This run uses the ASAP7 PDK with modified .lib files. The gates' delay, capacitance and power values were changed, so the results differ from those of the original ASAP7. The other PDK files (.lef, .gds, wire RC) are unchanged.

==> config.mk <==
export PLATFORM = asap7
export DESIGN_NAME = tl_monitor
export DESIGN_NICKNAME = d
export VERILOG_FILES = /design/src/rtl/tl_monitor.sv
export SDC_FILE = /design/constraint.sdc
export NUM_CORES = 1
export LEC_CHECK = 0
export ABC_AREA = 1
export BUFFER_PORTS_ARGS = -buffer_cell BUFx2_ASAP7_75t_R
export CORE_MARGIN = 1.5
export CORE_UTILIZATION = 60
export CORNER = WC
export DETAILED_ROUTE_END_ITERATION = 6
export PLACE_DENSITY = 0.93
export SETUP_SLACK_MARGIN = 15.0
export SLEW_MARGIN = 5
export SYNTH_ARGS = -nofsm -noshare
export SYNTH_HDL_FRONTEND = slang
export SYNTH_SLANG_ARGS = --single-unit
export WC_NLDM_LIB_FILES = /design/modified/asap7sc7p5t_AO_RVT_SS_nldm_211120.lib /design/modified/asap7sc7p5t_INVBUF_RVT_SS_nldm_220122.lib /design/modified/asap7sc7p5t_OA_RVT_SS_nldm_211120.lib /design/modified/asap7sc7p5t_SIMPLE_RVT_SS_nldm_211120.lib /design/modified/asap7sc7p5t_SEQ_RVT_SS_nldm_220123.lib
==> constraint.sdc <==
# times in ps, capacitances in fF
create_clock -name clk -period 910 [get_ports clk]
set_clock_uncertainty 15 [all_clocks]
set_input_delay 136.5 -clock clk [delete_from_list [all_inputs] [get_ports clk]]
set_output_delay 136.5 -clock clk [all_outputs]
set_load 2 [all_outputs]
==> src/rtl/tl_monitor.sv <==
// Traffic-light sequence monitor: locks onto the lamp sequence at RED, then checks phase order
// and phase lengths, counting completed light cycles and flagging errors.
module tl_monitor #(
  parameter int unsigned T_RED    = 3,
  parameter int unsigned T_RY     = 6,
  parameter int unsigned T_GREEN  = 3,
  parameter int unsigned T_YELLOW = 5
) (
  input  logic       clk,
  input  logic       rst_n,
  input  logic       ce,
  input  logic [2:0] led,
  input  logic       err_clr,
  output logic [1:0] phase,
  output logic       locked,
  output logic [7:0] dur_cnt,
  output logic [7:0] cycles,
  output logic       err_seq,
  output logic       err_dur,
  output logic       err_pulse
);

  typedef enum logic {StSync, StTrack} state_e;

  localparam logic [1:0] PhRed    = 2'd0;
  localparam logic [1:0] PhRy     = 2'd1;
  localparam logic [1:0] PhGreen  = 2'd2;
  localparam logic [1:0] PhYellow = 2'd3;

  state_e     state_q, state_d;
  logic [1:0] phase_q, phase_d;
  logic [7:0] dur_q, dur_d;
  logic [7:0] cycles_q, cycles_d;
  logic       first_q, first_d;
  logic       seq_q, seq_d;
  logic       derr_q, derr_d;
  logic       pulse_q, pulse_d;

  logic       samp_legal;
  logic [1:0] samp_phase;
  logic [7:0] exp_len;
  logic       new_seq, new_dur;

  always_comb begin
    samp_legal = 1'b1;
    samp_phase = PhRed;
    case (led)
      3'b100:  samp_phase = PhRed;
      3'b110:  samp_phase = PhRy;
      3'b001:  samp_phase = PhGreen;
      3'b010:  samp_phase = PhYellow;
      default: samp_legal = 1'b0;
    endcase
  end

  always_comb begin
    case (phase_q)
      PhRed:   exp_len = 8'(T_RED);
      PhRy:    exp_len = 8'(T_RY);
      PhGreen: exp_len = 8'(T_GREEN);
      default: exp_len = 8'(T_YELLOW);
    endcase
  end

  always_comb begin
    state_d  = state_q;
    phase_d  = phase_q;
    dur_d    = dur_q;
    cycles_d = cycles_q;
    first_d  = first_q;
    new_seq  = 1'b0;
    new_dur  = 1'b0;
    if (ce) begin
      case (state_q)
        StSync: begin
          if (samp_legal && samp_phase == PhRed) begin
            state_d = StTrack;
            phase_d = PhRed;
            dur_d   = 8'd1;
            first_d = 1'b1;
          end
        end
        default: begin
          if (!samp_legal) begin
            new_seq = 1'b1;
            state_d = StSync;
          end else if (samp_phase == phase_q) begin
            if (dur_q != 8'hff) dur_d = dur_q + 8'd1;
          end else if (samp_phase == phase_q + 2'd1) begin
            // The phase entered at lock time is partial, so its length is not judged.
            new_dur = !first_q && (dur_q != exp_len);
            if (phase_q == PhYellow) cycles_d = cycles_q + 8'd1;
            phase_d = samp_phase;
            dur_d   = 8'd1;
            first_d = 1'b0;
          end else begin
            new_seq = 1'b1;
            state_d = StSync;
          end
        end
      endcase
    end
  end

  // A new error beats a simultaneous clear; a clear re-arms the pulse for that flag type.
  always_comb begin
    seq_d   = (err_clr ? 1'b0 : seq_q) | new_seq;
    derr_d  = (err_clr ? 1'b0 : derr_q) | new_dur;
    pulse_d = (new_seq && (!seq_q || err_clr)) || (new_dur && (!derr_q || err_clr));
  end

  always_ff @(posedge clk or negedge rst_n) begin
    if (!rst_n) begin
      state_q  <= StSync;
      phase_q  <= PhRed;
      dur_q    <= 8'd0;
      cycles_q <= 8'd0;
      first_q  <= 1'b1;
      seq_q    <= 1'b0;
      derr_q   <= 1'b0;
      pulse_q  <= 1'b0;
    end else begin
      state_q  <= state_d;
      phase_q  <= phase_d;
      dur_q    <= dur_d;
      cycles_q <= cycles_d;
      first_q  <= first_d;
      seq_q    <= seq_d;
      derr_q   <= derr_d;
      pulse_q  <= pulse_d;
    end
  end

  assign phase     = phase_q;
  assign locked    = (state_q == StTrack);
  assign dur_cnt   = dur_q;
  assign cycles    = cycles_q;
  assign err_seq   = seq_q;
  assign err_dur   = derr_q;
  assign err_pulse = pulse_q;

endmodule
==> asap7_excerpts/config.mk <==
# From asap7/config.mk (excerpt)
# The design's config.mk overrides what is set with ?=.
export DONT_USE_CELLS          = *x1p*_ASAP7* *xp*_ASAP7*
export DONT_USE_CELLS          += SDF* ICG*
export MIN_ROUTING_LAYER       ?= M2
export MIN_CLK_ROUTING_LAYER   ?= M4
export MAX_ROUTING_LAYER       ?= M7
==> asap7_excerpts/tech.lef <==
# From asap7/lef/asap7_tech_1x_201209.lef (excerpt)
LAYER M1
  TYPE ROUTING ;
  DIRECTION VERTICAL ;
  PITCH 0.036 ;
  WIDTH 0.018 ;
END M1
LAYER M2
  TYPE ROUTING ;
  DIRECTION HORIZONTAL ;
  WIDTH 0.018 ;
  PITCH 0.045 0.036 ;
END M2
LAYER M3
  TYPE ROUTING ;
  DIRECTION VERTICAL ;
  PITCH 0.036 ;
  WIDTH 0.018 ;
END M3
LAYER M4
  TYPE ROUTING ;
  DIRECTION HORIZONTAL ;
  PITCH 0.048 ;
  WIDTH 0.024 ;
END M4
LAYER M5
  TYPE ROUTING ;
  DIRECTION VERTICAL ;
  PITCH 0.048 ;
  WIDTH 0.024 ;
END M5
LAYER M6
  TYPE ROUTING ;
  DIRECTION HORIZONTAL ;
  PITCH 0.064 ;
  WIDTH 0.032 ;
END M6
LAYER M7
  TYPE ROUTING ;
  DIRECTION VERTICAL ;
  PITCH 0.064 ;
  WIDTH 0.032 ;
  TYPE ROUTING ;
  DIRECTION VERTICAL ;
END M7
# From asap7/lef/asap7sc7p5t_28_R_1x_220121a.lef (excerpt)
SITE asap7sc7p5t
  CLASS CORE ;
  SIZE 0.054 BY 0.270 ;
END asap7sc7p5t
==> asap7_excerpts/setRC.tcl <==
# From asap7/setRC.tcl (excerpt)
# Resistance in kohm and capacitance in fF, per um of wire. Final timing uses extracted values instead.
set_layer_rc -layer M2 -resistance 4.62311E-02 -capacitance 1.84542E-01
set_layer_rc -layer M3 -resistance 3.63251E-02 -capacitance 1.53955E-01
set_layer_rc -layer M4 -resistance 2.03083E-02 -capacitance 1.89434E-01
set_layer_rc -layer M5 -resistance 1.93005E-02 -capacitance 1.71593E-01
set_layer_rc -layer M6 -resistance 1.18619E-02 -capacitance 1.76146E-01
set_layer_rc -layer M7 -resistance 1.25311E-02 -capacitance 1.47030E-01
set_wire_rc -signal -resistance 3.23151E-02 -capacitance 1.73323E-01
set_wire_rc -clock -resistance 5.13971E-02 -capacitance 1.44549E-01
==> asap7_excerpts/modified/cells.lib <==
/* modified .lib (not the original values) */
/* An excerpt, not the whole library; the values are the modified ones that the flow read. Cells:
   for some kinds of gate, the type with the most instances after synthesis of run 1. It also covers
   part of the worst setup path after layout of run 1. Some of that path's arcs have their delay
   table, with only the index points near the path's slews and loads. Where several tables fit an
   arc's edges, the slowest sets its delay; tables that set no delay on this path are left out.
   Further tables are examples, with their first few index points only. Units and nominal
   conditions, the same in each file, are given once. Everything else is left out. */
/* /design/modified/asap7sc7p5t_AO_RVT_SS_nldm_211120.lib (modified) */
library (asap7sc7p5t_AO_RVT_SS_nldm_211120) {
  delay_model : table_lookup;
  capacitive_load_unit (1,ff);
  leakage_power_unit : "1pW";
  time_unit : "1ps";
  voltage_unit : "1V";
  nom_voltage : 0.63;
  lu_table_template (delay_template_7x7_x1) {
    variable_1 : input_net_transition;
    variable_2 : total_output_net_capacitance;
  }
  power_lut_template (power_template_7x7_x1) {
    variable_1 : input_transition_time;
    variable_2 : total_output_net_capacitance;
  }
  cell (AOI21x1_ASAP7_75t_R) {
    area : 0.11664;
    leakage_power () {
      value : 2188.61;
    }
    pin (Y) {
      direction : output;
      function : "(!A1 * !B) + (!A2 * !B)";
      timing () {
        related_pin : "A1";
        timing_sense : negative_unate;
        timing_type : combinational;
        cell_fall (delay_template_7x7_x1) {
          index_1 ("20, 40");
          index_2 ("2.88, 5.76");
          values ( \
            "23.7341, 35.5948", \
            "30.3206, 42.1264" \
          );
        }
      }
      internal_power () {
        related_pin : "B";
        when : "(!A1 * !A2)";
        rise_power (power_template_7x7_x1) {
          index_1 ("5, 10, 20");
          index_2 ("0.36, 0.72, 1.44");
          values ( \
            "0.351141, 0.355441, 0.359623", \
            "0.345089, 0.34737, 0.353288", \
            "0.338105, 0.340351, 0.342965" \
          );
        }
      }
    }
    pin (A1) {
      direction : input;
      capacitance : 0.854443;
      rise_capacitance : 0.847272;
      fall_capacitance : 0.854443;
    }
    pin (A2) {
      direction : input;
      capacitance : 0.734842;
      rise_capacitance : 0.734842;
      fall_capacitance : 0.732975;
    }
    pin (B) {
      direction : input;
      capacitance : 0.88507;
      rise_capacitance : 0.88507;
      fall_capacitance : 0.883319;
    }
  }
}
/* /design/modified/asap7sc7p5t_INVBUF_RVT_SS_nldm_220122.lib (modified) */
library (asap7sc7p5t_INVBUF_RVT_SS_nldm_211120) {
  lu_table_template (delay_template_7x7_x1) {
    variable_1 : input_net_transition;
    variable_2 : total_output_net_capacitance;
  }
  cell (BUFx12f_ASAP7_75t_R) {
    area : 0.26244;
    leakage_power () {
      value : 8373.4;
    }
    pin (Y) {
      direction : output;
      function : "A";
      timing () {
        related_pin : "A";
        timing_sense : positive_unate;
        timing_type : combinational;
        cell_rise (delay_template_7x7_x1) {
          index_1 ("5, 10");
          index_2 ("5.76, 11.52, 23.04");
          values ( \
            "22.1732, 26.347, 33.7041", \
            "24.1902, 28.3652, 35.7179" \
          );
        }
      }
    }
    pin (A) {
      direction : input;
      capacitance : 1.5013;
      rise_capacitance : 1.5013;
      fall_capacitance : 1.50063;
    }
  }
  cell (INVx1_ASAP7_75t_R) {
    area : 0.04374;
    leakage_power () {
      value : 997.093;
    }
    pin (Y) {
      direction : output;
      function : "!A";
    }
    pin (A) {
      direction : input;
      capacitance : 0.439862;
      rise_capacitance : 0.439862;
      fall_capacitance : 0.439365;
    }
  }
  cell (INVx5_ASAP7_75t_R) {
    area : 0.10206;
    pin (Y) {
      direction : output;
      function : "!A";
      timing () {
        related_pin : "A";
        timing_sense : negative_unate;
        timing_type : combinational;
        cell_rise (delay_template_7x7_x1) {
          index_1 ("20, 40, 80, 160");
          index_2 ("2.88, 5.76");
          values ( \
            "16.1504, 21.271", \
            "21.3612, 28.5388", \
            "27.9234, 37.8084", \
            "36.2969, 50.1838" \
          );
        }
      }
    }
    pin (A) {
      direction : input;
      capacitance : 2.05032;
      rise_capacitance : 2.05032;
      fall_capacitance : 2.04815;
    }
  }
}
/* /design/modified/asap7sc7p5t_OA_RVT_SS_nldm_211120.lib (modified) */
library (asap7sc7p5t_OA_RVT_SS_nldm_211120) {
  lu_table_template (delay_template_7x7_x1) {
    variable_1 : input_net_transition;
    variable_2 : total_output_net_capacitance;
  }
  power_lut_template (power_template_7x7_x1) {
    variable_1 : input_transition_time;
    variable_2 : total_output_net_capacitance;
  }
  cell (OAI21x1_ASAP7_75t_R) {
    area : 0.11664;
    leakage_power () {
      value : 1622.83;
    }
    pin (Y) {
      direction : output;
      function : "(!A1 * !A2) + (!B)";
      timing () {
        related_pin : "B";
        timing_sense : negative_unate;
        timing_type : combinational;
        when : "(!A1 * A2)";
        cell_rise (delay_template_7x7_x1) {
          index_1 ("10, 20, 40");
          index_2 ("0.72, 1.44");
          values ( \
            "9.70204, 12.071", \
            "12.7332, 15.6155", \
            "16.8083, 20.8339" \
          );
        }
      }
      internal_power () {
        related_pin : "B";
        when : "(!A1 * A2)";
        rise_power (power_template_7x7_x1) {
          index_1 ("5, 10, 20");
          index_2 ("0.72, 1.44");
          values ( \
            "0.265519, 0.268841", \
            "0.2608, 0.264115", \
            "0.254435, 0.2589" \
          );
        }
      }
    }
    pin (A1) {
      direction : input;
      capacitance : 0.884286;
      rise_capacitance : 0.884286;
      fall_capacitance : 0.875893;
    }
    pin (A2) {
      direction : input;
      capacitance : 0.751956;
      rise_capacitance : 0.751956;
      fall_capacitance : 0.750349;
    }
    pin (B) {
      direction : input;
      capacitance : 1.0041;
      rise_capacitance : 1.00331;
      fall_capacitance : 1.0041;
    }
  }
}
/* /design/modified/asap7sc7p5t_SIMPLE_RVT_SS_nldm_211120.lib (modified) */
library (asap7sc7p5t_SIMPLE_RVT_SS_nldm_211120) {
  lu_table_template (delay_template_7x7_x1) {
    variable_1 : input_net_transition;
    variable_2 : total_output_net_capacitance;
  }
  cell (AND2x2_ASAP7_75t_R) {
    area : 0.08748;
    leakage_power () {
      value : 2981.17;
    }
    pin (Y) {
      direction : output;
      function : "(A * B)";
      timing () {
        related_pin : "A";
        timing_sense : positive_unate;
        timing_type : combinational;
        cell_rise (delay_template_7x7_x1) {
          index_1 ("5, 10");
          index_2 ("1.44, 2.88");
          values ( \
            "37.3977, 44.8964", \
            "39.2823, 46.7772" \
          );
        }
      }
    }
    pin (A) {
      direction : input;
      capacitance : 0.317722;
      rise_capacitance : 0.317722;
      fall_capacitance : 0.310379;
    }
    pin (B) {
      direction : input;
      capacitance : 0.348175;
      rise_capacitance : 0.34782;
      fall_capacitance : 0.348175;
    }
  }
  cell (NAND2x1_ASAP7_75t_R) {
    area : 0.08748;
    leakage_power () {
      value : 1468.66;
    }
    pin (Y) {
      direction : output;
      function : "(!A) + (!B)";
    }
    pin (A) {
      direction : input;
      capacitance : 0.887903;
      rise_capacitance : 0.887903;
      fall_capacitance : 0.856723;
    }
    pin (B) {
      direction : input;
      capacitance : 0.887466;
      rise_capacitance : 0.887378;
      fall_capacitance : 0.887466;
    }
  }
  cell (NAND2x2_ASAP7_75t_R) {
    area : 0.1458;
    pin (Y) {
      direction : output;
      function : "(!A) + (!B)";
      timing () {
        related_pin : "B";
        timing_sense : negative_unate;
        timing_type : combinational;
        cell_rise (delay_template_7x7_x1) {
          index_1 ("40, 80, 160");
          index_2 ("5.76, 11.52");
          values ( \
            "44.223, 65.0383", \
            "59.1879, 81.844", \
            "80.3106, 111.37" \
          );
        }
      }
    }
    pin (A) {
      direction : input;
      capacitance : 1.71957;
      rise_capacitance : 1.71957;
      fall_capacitance : 1.66112;
    }
    pin (B) {
      direction : input;
      capacitance : 1.83451;
      rise_capacitance : 1.83451;
      fall_capacitance : 1.83229;
    }
  }
  cell (NOR2x1_ASAP7_75t_R) {
    area : 0.08748;
    leakage_power () {
      value : 892.67;
    }
    pin (Y) {
      direction : output;
      function : "(!A * !B)";
    }
    pin (A) {
      direction : input;
      capacitance : 0.629937;
      rise_capacitance : 0.611772;
      fall_capacitance : 0.629937;
    }
    pin (B) {
      direction : input;
      capacitance : 0.640288;
      rise_capacitance : 0.640288;
      fall_capacitance : 0.639134;
    }
  }
  cell (NOR2x2_ASAP7_75t_R) {
    area : 0.1458;
    pin (Y) {
      direction : output;
      function : "(!A * !B)";
      timing () {
        related_pin : "B";
        timing_sense : negative_unate;
        timing_type : combinational;
        cell_rise (delay_template_7x7_x1) {
          index_1 ("10, 20, 40, 80");
          index_2 ("1.44, 2.88, 5.76");
          values ( \
            "14.7378, 19.8857, 29.8808", \
            "17.8456, 22.9839, 32.9758", \
            "22.1947, 28.9722, 39.745", \
            "27.4577, 36.5757, 51.0464" \
          );
        }
      }
    }
    pin (A) {
      direction : input;
      capacitance : 1.21279;
      rise_capacitance : 1.17822;
      fall_capacitance : 1.21279;
    }
    pin (B) {
      direction : input;
      capacitance : 1.29124;
      rise_capacitance : 1.29124;
      fall_capacitance : 1.28955;
    }
  }
  cell (OR3x1_ASAP7_75t_R) {
    area : 0.08748;
    leakage_power () {
      value : 1550.24;
    }
    pin (Y) {
      direction : output;
      function : "(A) + (B) + (C)";
      timing () {
        related_pin : "A";
        timing_sense : positive_unate;
        timing_type : combinational;
        cell_rise (delay_template_7x7_x1) {
          index_1 ("5, 10");
          index_2 ("0.72, 1.44, 2.88");
          values ( \
            "14.4381, 18.0958, 25.1047", \
            "15.747, 19.4227, 26.4646" \
          );
        }
      }
    }
    pin (A) {
      direction : input;
      capacitance : 0.422868;
      rise_capacitance : 0.422868;
      fall_capacitance : 0.422298;
    }
    pin (B) {
      direction : input;
      capacitance : 0.393395;
      rise_capacitance : 0.388318;
      fall_capacitance : 0.393395;
    }
    pin (C) {
      direction : input;
      capacitance : 0.393796;
      rise_capacitance : 0.386917;
      fall_capacitance : 0.393796;
    }
  }
  cell (TIEHIx1_ASAP7_75t_R) {
    area : 0.04374;
    leakage_power () {
      value : 0.82382;
    }
    pin (H) {
      direction : output;
      function : "1";
    }
  }
  cell (XNOR2x2_ASAP7_75t_R) {
    area : 0.16038;
    pin (Y) {
      direction : output;
      function : "(A * B) + (!A * !B)";
      timing () {
        related_pin : "A";
        timing_sense : negative_unate;
        timing_type : combinational;
        when : "!B";
        cell_fall (delay_template_7x7_x1) {
          index_1 ("80, 160, 320");
          index_2 ("1.44, 2.88");
          values ( \
            "81.5757, 88.0074", \
            "96.4404, 102.813", \
            "118.327, 124.703" \
          );
        }
      }
    }
    pin (A) {
      direction : input;
      capacitance : 0.784906;
      rise_capacitance : 0.784198;
      fall_capacitance : 0.784906;
    }
    pin (B) {
      direction : input;
      capacitance : 0.747148;
      rise_capacitance : 0.747148;
      fall_capacitance : 0.673074;
    }
  }
  cell (XOR2x2_ASAP7_75t_R) {
    area : 0.16038;
    leakage_power () {
      value : 4542.31;
    }
    pin (Y) {
      direction : output;
      function : "(A * !B) + (!A * B)";
    }
    pin (A) {
      direction : input;
      capacitance : 0.737112;
      rise_capacitance : 0.681651;
      fall_capacitance : 0.737112;
    }
    pin (B) {
      direction : input;
      capacitance : 0.784006;
      rise_capacitance : 0.784006;
      fall_capacitance : 0.777042;
    }
  }
}
/* /design/modified/asap7sc7p5t_SEQ_RVT_SS_nldm_220123.lib (modified) */
library (asap7sc7p5t_SEQ_RVT_SS_nldm_220123) {
  lu_table_template (delay_template_7x7) {
    variable_1 : input_net_transition;
    variable_2 : total_output_net_capacitance;
  }
  power_lut_template (passive_power_template_7x1) {
    variable_1 : input_transition_time;
  }
  cell (DFFASRHQNx1_ASAP7_75t_R) {
    area : 0.37908;
    leakage_power () {
      value : 4805.27;
    }
    pin (QN) {
      direction : output;
      function : "IQN";
      timing () {
        related_pin : "CLK";
        timing_sense : non_unate;
        timing_type : rising_edge;
        cell_rise (delay_template_7x7) {
          index_1 ("40, 80");
          index_2 ("5.76, 11.52");
          values ( \
            "143.712, 186.063", \
            "155.595, 197.935" \
          );
        }
      }
    }
    pin (CLK) {
      direction : input;
      capacitance : 0.347186;
      rise_capacitance : 0.347186;
      fall_capacitance : 0.346717;
      internal_power () {
        when : "(!D * !RESETN * !SETN * !QN)";
        rise_power (passive_power_template_7x1) {
          index_1 ("5, 10, 20");
          values ( \
            "0.297175, 0.294974, 0.291488" \
          );
        }
      }
    }
    pin (D) {
      direction : input;
      capacitance : 0.422249;
      rise_capacitance : 0.422249;
      fall_capacitance : 0.417354;
    }
    pin (RESETN) {
      direction : input;
      capacitance : 0.56322;
      rise_capacitance : 0.56322;
      fall_capacitance : 0.560853;
    }
    pin (SETN) {
      direction : input;
      capacitance : 0.821128;
      rise_capacitance : 0.821128;
      fall_capacitance : 0.82072;
    }
    ff (IQN,IQNN) {
      clear : "!SETN";
      clocked_on : "CLK";
      next_state : "!D";
      preset : "!RESETN";
    }
  }
}
Results with the modified .lib:
Yosys cells after proc, flatten, opt, wreduce, memory -nomap -nowiden --
Cells that the tools add are included.
Cells by class: multiplexer cells 36, reductions and logical operators 18, shift-type cells 0, order comparisons 0, bitwise gates (word level) 3, $mul 0, div/mod/pow operators 0, $add $sub $neg 3, eq/ne operators 16
Operator list (number):
- 8-bit two-way mux | 6
- 1-bit two-way mux | 23
- 8-bit by 1-bit adder with 8-bit output, second input constant | 2
- 2-bit two-way mux | 5
- 5-bit AND reduction | 2
- 8-bit inequality test | 1
- 8-bit inequality test, second input constant | 1
- 3-bit == test, second input constant | 2
- 2-bit one-hot mux with 3 select lines | 1
- 3-bit one-hot mux with 2 select lines | 1
- 6-bit AND reduction | 1
- 2-bit == test | 2
- 2-bit == test, second input constant | 2
- 1-bit logical AND | 4
- 2-bit zero test | 2
- 2-bit by 1-bit inequality test with 1-bit output, second input constant | 2
- 4-bit OR reduction | 1
- 3-bit by 1-bit == test with 1-bit output, second input constant | 1
- 3-bit by 2-bit == test with 1-bit output, second input constant | 1
- 1-bit zero test | 3
- 1-bit logical OR | 3
- 3-bit by 1-bit inequality test with 1-bit output, second input constant | 1
- 3-bit by 2-bit inequality test with 1-bit output, second input constant | 1
- 2-bit by 1-bit adder with 2-bit output, second input constant | 1
- 6 further kinds | 7
Word-level totals: word-level logic and storage cells 84, bits in latches 0, memories 0, bits in registers 23, memory bits (writable) 0, ROM bits 0

Longest topological paths before layout --
Gate-level depths: netlist of run 1.
depth after elaboration 12, gate-level depth with buffers 11, depth with buffers taken out 10

Worst setup path after synthesis of run 1 --
OpenSTA, ideal clock, no wires.
path type input-to-reg, from input port led[0], to register cycles_q[2], in the netlist cycles[2], arrival time 415.6 ps, setup time 37.8 ps, stages on the path 10, path slack 441.6 ps, cell sequence BUFx12f OAI21x1 NOR2x2 NAND2x1 AOI21x1 NAND2x2 NOR2x2 INVx5 NOR2x2 NOR2x2
On the way: longest elaborated chain between the ends 5
RTL lines:
- from (decl) | RTL line 12 | input logic [2:0] led,
- 3-bit by 2-bit == test with 1-bit output, or another cell as far along | RTL line 47 | case (led)
- 2-bit one-hot mux with 3 select lines | RTL line 47
- 2-bit == test | RTL line 87 | end else if (samp_phase == phase_q) begin
- 1-bit inverter (no line)
- 6-bit AND reduction (no line) *
- to (signal assigned) | RTL line 126 | cycles_q <= cycles_d;
- to (decl) | RTL line 33 | logic [7:0] cycles_q, cycles_d;
Every way passes the cells marked *; elsewhere a longest branch is shown, timed or not. A chain may end at the register's enable or synchronous reset.

Worst setup path after layout of run 1 --
from register phase_q[0], in the netlist phase[0], to register cycles_q[2], in the netlist cycles[2]
On the way: longest elaborated chain between the ends 3
RTL lines:
- from (decl) | RTL line 31 | logic [1:0] phase_q, phase_d;
- from (signal assigned) | RTL line 115 | phase_q <= PhRed;
- from (signal assigned) | RTL line 124 | phase_q <= phase_d;
- 2-bit by 1-bit adder with 2-bit output / 2-bit == test (equally long branches) | RTL line 89, 87
- 2-bit == test / 1-bit inverter (equally long branches)
- 6-bit AND reduction (no line) *
Marked as above.

Cells and area after synthesis of run 1, for the excerpt's cell types --
Cells by type:
- INVx1 | number 30, total area 1.312 um^2
- AOI21x1 | number 24, total area 2.799 um^2
- DFFASRHQNx1 | number 23, total area 8.719 um^2
- OR3x1 | number 22, total area 1.925 um^2
- NOR2x1 | number 21, total area 1.837 um^2
- OAI21x1 | number 19, total area 2.216 um^2
- NAND2x1 | number 8, total area 0.700 um^2
- XOR2x2 | number 7, total area 1.123 um^2
- NOR2x2 | number 7, total area 1.021 um^2
- BUFx12f | number 2, total area 0.525 um^2
- XNOR2x2 | number 2, total area 0.321 um^2
- NAND2x2 | number 2, total area 0.292 um^2
- INVx5 | number 2, total area 0.204 um^2
- AND2x2 | number 2, total area 0.175 um^2
- TIEHIx1 | number 1, total area 0.044 um^2
- types not in the excerpt (14) | number 27, total area 2.960 um^2
- total | number 199, total area 26.171 um^2

Cell delays on the worst setup path of the routed design of run 1 --
Extracted parasitics: loads include the wires, and delays are computed at the effective capacitance, not at the whole load.
Launch: path type reg-to-reg, clock arrival at the launching flip-flop 69.9 ps
Arc by arc:
- DFFASRHQNx1 | arc CLK -> QN, transitions rise -> rise, input wire delay 0.0 ps, slew at the input 54.8 ps, load capacitance 7.76 fF, cell delay 162.4 ps, arrival at the output 232.3 ps
- XNOR2x2 | arc A -> Y, transitions rise -> fall, input wire delay 0.6 ps, slew at the input 144.1 ps, load capacitance 1.93 fF, cell delay 95.6 ps, arrival at the output 328.5 ps
- OAI21x1 | arc B -> Y, transitions fall -> rise, input wire delay 0.2 ps, slew at the input 27.5 ps, load capacitance 1.06 fF, cell delay 15.8 ps, arrival at the output 344.5 ps
- AOI21x1 | arc A1 -> Y, transitions rise -> fall, input wire delay 0.1 ps, slew at the input 30.9 ps, load capacitance 4.20 fF, cell delay 32.5 ps, arrival at the output 377.1 ps
- NAND2x2 | arc B -> Y, transitions fall -> rise, input wire delay 0.5 ps, slew at the input 46.3 ps, load capacitance 7.28 fF, cell delay 51.8 ps, arrival at the output 429.3 ps
- NOR2x2 | arc B -> Y, transitions rise -> fall, input wire delay 0.9 ps, slew at the input 75.4 ps, load capacitance 7.88 fF, cell delay 54.5 ps, arrival at the output 484.7 ps
- INVx5 | arc A -> Y, transitions fall -> rise, input wire delay 0.9 ps, slew at the input 62.1 ps, load capacitance 3.24 fF, cell delay 26.0 ps, arrival at the output 511.6 ps
- NOR2x2 | arc B -> Y, transitions rise -> fall, input wire delay 0.2 ps, slew at the input 31.1 ps, load capacitance 1.31 fF, cell delay 19.3 ps, arrival at the output 531.1 ps
- NOR2x2 | arc B -> Y, transitions fall -> rise, input wire delay 0.0 ps, slew at the input 24.5 ps, load capacitance 0.49 fF, cell delay 15.2 ps, arrival at the output 546.3 ps
At the end point: arrival time 546.3 ps, data required time 940.7 ps, path slack 394.4 ps

Results with the modified .lib:
==> qor.csv, run 1 <==
metric,value,unit
root_buffer,BUFx2,
gp_congestion,0.534,
final_max_slew_viol_count,0,
min_path_type,in -> async,
ant_nets,0,
core_area,42.7,um^2
dp_hpwl,380,um
final_cells,295,
power_density,4620,nW/um^2
clock-sinks,23,
yosysTopAreaCellShare,33.3,%
num_vias,1829,
cts_setup_buffers,0,
max_freq,1940,MHz
dr_wl_m3,252,um
synth_commonest_cells,"INVx1, AOI21x1, DFFASRHQNx1",
tns,0,ps
status,completed,
grt_pass1_vias,1730,
post_cts_resized,0,
synth.distinct_cells,29,
p_leak,323,nW
die_w,9.60,um
wl_m2,159,um
endpoint_kind,flip-flop,
firstDrtPassIters,2,
diodes,0,
critPathLaunchType,flip-flop,
drv_cap,0,
rows,24,
crit_required,941,ps
path_clk_slew,57,ps
syn-cell-area,26.2,um^2
crit_fanout,9,
reg2regPathDepth,8,
synth_top_area_cell,DFFASRHQNx1,
grt_max_degree,24,
wl,467,um
drtIter0Drc,35,
grt_overflow,0,
wire_per_inst,1.58,um
yosys_warnings,1,
syn_to_final_growth,14.4,%
finalCritPeriodShare,56.7,%
setup_viol_count_final,0,
grt_setup_unrepaired,no,
whs,55.0,ps
min_period,516,ps
ys_seq_area_share,33.3,%
ctsHoldBuffers,0,
dr.max_layer_used,M5,
grt_use_total,6.69,%
nNetsFinal,255,
max_slew_margin,53.9,%
worstPathArrival,546,ps
htreeDepth,1,
synth_area_leaders,"DFFASRHQNx1, AOI21x1, OAI21x1, OR3x1, NOR2x1",
path_class,reg -> reg,
drive_gt1_share,25.9,%
ys_ff_latch,23,
ir_drop,1040,uV
clkLatencyLatePin,71,ps
m4_length,42,um
port_buffers,28,
syn_avg_cell_area,0.132,um^2
ios,29,
yosysMostFrequentCell,INVx1,
clock_path_buffers,2,
die_y,9.60,um
grt_pass1_wl,778,um
cts-buffers-inserted,3,
placed_cells,291,
start_util,61.3,%
vias_per_cell,6.20,
worst-slew-pin-transition,147,ps
async_reset_ff_share,100,%
die-area,92.2,um^2
cts_tree,built,
synth_cells,199,
drcViolationCount,0,
synth_ff_type,DFFASRHQNx1,
hold_viol_final,0,
layout make-up:
type                       instances  area, um^2
clock buffer                       3       0.219
clock inverter                     1      0.0583
fill                             238        12.8
inverter                          35        1.74
multi-input combinational        134        14.8
sequential                        23        8.72
tap                               48        1.40
tie                               23        1.01
timing repair buffer              28        2.04
worst max-delay path, cell delays in order (launching register included):
cell         delay (ps)
DFFASRHQNx1         162
XNOR2x2              96
OAI21x1              16
AOI21x1              33
NAND2x2              52
NOR2x2               54
INVx5                26
NOR2x2               19
NOR2x2               15
worst paths after layout:
kind / to / slack [ps] / start
worst max-delay path: cycles[2] / 394 / phase[0]
worst min-delay path: cycles[2] / 55 / rst_n
worst max register to register: cycles[2] / 394 / phase[0]
worst min register to register: first_q / 72 / first_q
max in group asynchronous: first_q / 743 / rst_n
min in group clk: err_dur / 58 / err_clr
per-layer routing:
metal,vias to the layer above,GRT usage [%]
M7,-,0
M6,0,0
M5,0,1.79
M4,18,1.86
M3,100,14.5
M2,999,14.0
M1,712,-
kinds of logic (layout without fill, tap and decap cells):
group	Yosys count	after routing	synth area share [%]
XOR/XNOR	10	10	6.18
other	1	23	0.167
AND/OR/NAND/NOR	73	73	27.7
flip-flops	23	23	33.3
AO/OA/AOI/OAI	51	51	22.5
buffers and inverters	41	67	10.1
sequential cells by signal (all words and copies together), names as in the netlist:
signal and cells:
err_seq 1, locked 1, err_dur 1, err_pulse 1, cycles 8, first_q 1
phase 2, dur_cnt 8
layout by cell type (no fill, tap or decap), types with 7 or more instances in the layout:
cell / n
OAI21x1: 19
XOR2x2: 7
OR3x1: 22
NOR2x1: 21
TIEHIx1: 23
AOI21x1: 24
INVx1: 30
NOR2x2: 7
NAND2x1: 8
BUFx2: 31
DFFASRHQNx1: 23
per-stage QoR:
| step | instance area (um^2) | utilization, % | power (W) | worst slack [ps] |
|---|---|---|---|---|
| floorplan | 27.1 | - | 0.000118 | 442 |
| global placement | 29.7 | 69.5 | 0.000127 | 386 |
| detailed placement | 29.7 | 69.5 | 0.000129 | 382 |
| CTS | 29.9 | 70.1 | 0.000139 | 396 |
| global route | 29.9 | 70.1 | 0.000144 | 372 |
| finish | 29.9 | 70.1 | 0.000138 | 394 |
report_power, final:
part           internal, W  switching [W]
clock network   0.00000505     0.00000601
logic            0.0000413      0.0000351
registers        0.0000415     0.00000903
total            0.0000879      0.0000501
Note: power is estimated with default switching activity, not from simulation.
==> run 2, diff against run 1 <==
Settings changed: ABC_AREA 1 to 0, CORE_UTILIZATION 60 to 58, PLACE_DENSITY 0.93 to 0.91.
Clock period 910 ps to 540 ps, I/O delays scaled along.
Results with the modified .lib:
==> run 2 against run 1 <==
Against the previous run:
- global-route usage shrank 0.31 points
- non-clock buffer count grew 5
- fmax grew 7.8%
- largest power group unchanged
- flip-flop and latch count is the same
==> qor.csv, run 2 <==
metric,value,unit,change
max_freq,2090,MHz,+7.8%
clock-sinks,23,,unchanged
wl,496,um,+6.2%
drv_cap,0,,unchanged
endpoint_kind,flip-flop,,
final_cells,287,,-2.7%
num_vias,1917,,+4.8%
grt_overflow,0,,unchanged
r2r_slack,61,ps,-333 ps
dp_hpwl,403,um,+6.0%
power_density,5380,nW/um^2,+16%
die_w,9.76,um,+1.6%
ys_ff_latch,23,,unchanged
nNetsFinal,247,,-3.1%
layout_commonest_cell,BUFx2,,
multi_input_area,14.1,um^2,-4.2%
finalPower,0.000161,W,+16%
crit_required,568,ps,-372 ps
p_leak,360,nW,+12%
root_buffer,BUFx2,,
port_buffers,28,,unchanged
gp_congestion,0.518,,-2.9%
start_util,61.1,%,-0.22 points
clock_path_buffers,2,,unchanged
clockPowerShare,12.4,%,+4.4 points
async_reset_ff_share,100,%,unchanged
ir_drop,1990,uV,+91%
max_slew_margin,55.0,%,+1.1 points
worstPathArrival,507,ps,-39 ps
htreeDepth,1,,unchanged
synth_top_area_cell,DFFASRHQNx1,,
post_cts_resized,0,,unchanged
combPwrFrac,52.7,%,-2.7 points
ctsHoldBuffers,0,,unchanged
cts_tree,built,,
ys_seq_area_share,32.9,%,-0.42 points
die-area,95.3,um^2,+3.3%
syn_to_final_growth,12.7,%,
vias_per_cell,6.68,,+7.7%
path_class,reg -> reg,,
drtIter0Drc,23,,-34%
m4_length,51,um,+21%
yosysTopAreaCellShare,32.9,%,-0.42 points
cts_setup_buffers,0,,unchanged
syn_avg_cell_area,0.134,um^2,+1.8%
clkLatencyLatePin,69,ps,-2 ps
diodes,0,,unchanged
nFillCells,224,,-5.9%
critPathMaxStageDelay,155,ps,-7 ps
wire_per_inst,1.73,um,+9.2%
pwr-share-seq,34.9,%,-1.7 points
r2r-start,locked,,
whs,2.95,ps,-52.1 ps
die_y,9.76,um,+1.6%
final_core_util,68.9,%,-1.3 points
synth_commonest_cells,"INVx1, DFFASRHQNx1, OR3x1",,
finalCritPeriodShare,88.6,%,+32 points
synth_area_leaders,"DFFASRHQNx1, INVx1, OA21x2, OR3x1, OAI21x1",,
ant_nets,0,,unchanged
syn-cell-area,26.5,um^2,+1.3%
final_max_slew_viol_count,0,,unchanged
min_path_type,in -> async,,
worst-slew-pin-transition,144,ps,-3.51 ps
path_clk_slew,51,ps,-6 ps
yosys_warnings,1,,unchanged
firstDrtPassIters,4,,+2
core_area,43.4,um^2,+1.6%
synth_cells,198,,-0.50%
setup_viol_count_final,0,,unchanged
tns,0,ps,unchanged
reg2regPathDepth,6,,-2
internal_power,0.000112,W,+27%
grt_use_total,6.38,%,-0.31 points
sw_frac_of_total,30.2,%,-6.1 points
min_period,479,ps,-37.1 ps
yosysMostFrequentCell,INVx1,,
critical_path_buf_inv_count,1,,unchanged
r2r_end,dur_cnt[1],,
grt_pass1_wl,817,um,+5.0%
p_switching,0.0000484,W,-3.4%
cp_top_family,simple AND/OR/NAND/NOR gates,,
rows,24,,unchanged
cts-buffers-inserted,3,,unchanged
final_cell_mix,"BUFx2, INVx1, DFFASRHQNx1, TIEHIx1, OR3x1",,
ios,29,,unchanged
critPathLaunchType,flip-flop,,
cpMaxStageDelayCell,DFFASRHQNx1,,
path_cells,INVx6 -> AND5x1 -> OR3x1 -> NAND3x2 -> NOR3x2 -> AO32x1,,
synth_ff_type,DFFASRHQNx1,,
synth.distinct_cells,39,,+34%
wl_m2,188,um,+18%
grt_setup_unrepaired,no,,
dr_wl_m3,242,um,-4.0%
seq_area,8.72,um^2,unchanged
grt_max_degree,24,,unchanged
drive_gt1_share,31.8,%,+5.9 points
crit_fanout,10,,+1
hold_viol_final,0,,unchanged
drcViolationCount,0,,unchanged
status,completed,,
grt_pass1_vias,1757,,+1.6%
placed_cells,283,,-2.7%
run 2: cell count changes in the layout (fill, tap and decap cells not counted), sizes merged, moves of 6 or more:
cell and change:
AO32 +6, OA21 +6, AO21 +6, AND3 +6
BUF +6, AOI21 -18, OR3 -11, OAI21 -11
AND2 +8, XOR2 -7, NOR2 -19
run 2: layout make-up:
type                       instances  share of cell area, %
timing repair buffer              33                   9.27
tie                               23                   3.37
inverter                          31                   5.17
clock buffer                       4                  0.976
tap                               48                   4.69
multi-input combinational        125                   47.3
sequential                        23                   29.2
run 2: worst max-delay path by stage:
| stage | end | start | depth (start not counted) | slack (ps) |
|---|---|---|---|---|
| floorplan | dur_cnt[6] | phase[1] | 8 | 73 |
| global placement | cycles[7] | led[1] | 7 | 62 |
| detailed placement | cycles[7] | led[1] | 7 | 51 |
| CTS | dur_cnt[1] | locked | 6 | 65 |
| global route | dur_cnt[1] | locked | 6 | 45 |
| finish | dur_cnt[1] | locked | 6 | 61 |
run 2: cell families (layout without fill, tap and decap cells):
logic type             count (synthesis)  in the layout  share of synthesized area [%]
XOR/XNOR                               7              7                           4.40
AND/OR/NAND/NOR                       67             67                           26.6
other                                  1             23                          0.165
flip-flops                            23             23                           32.9
AO/OA/AOI/OAI                         51             51                           22.3
buffers and inverters                 49             68                           13.6
run 2: layer usage:
layer	part of all wire [%]	GRT usage, %
M7	0	0
M6	0	0
M5	2.6	2.08
M4	10	1.38
M3	49	12.7
M2	38	14.8
run 2: power by group through the flow:
stage | clock (W) | sequential [W] | combinational, W
global placement | 0 | 0.0000574 | 0.0000841
floorplan | 0 | 0.0000541 | 0.0000763
global route | 0.0000210 | 0.0000564 | 0.0000882
finish | 0.0000200 | 0.0000560 | 0.0000847
CTS | 0.0000200 | 0.0000559 | 0.0000846
detailed placement | 0 | 0.0000572 | 0.0000846
run 2: stage by stage:
stage,worst slack (ps),instance area [um^2]
3_5_place_dp,50.7,29.6
4_1_cts,65.4,29.9
6_report,61.5,29.9
5_1_grt,45.0,29.9
3_3_place_gp,61.6,29.6
2_1_floorplan,73.4,27.5
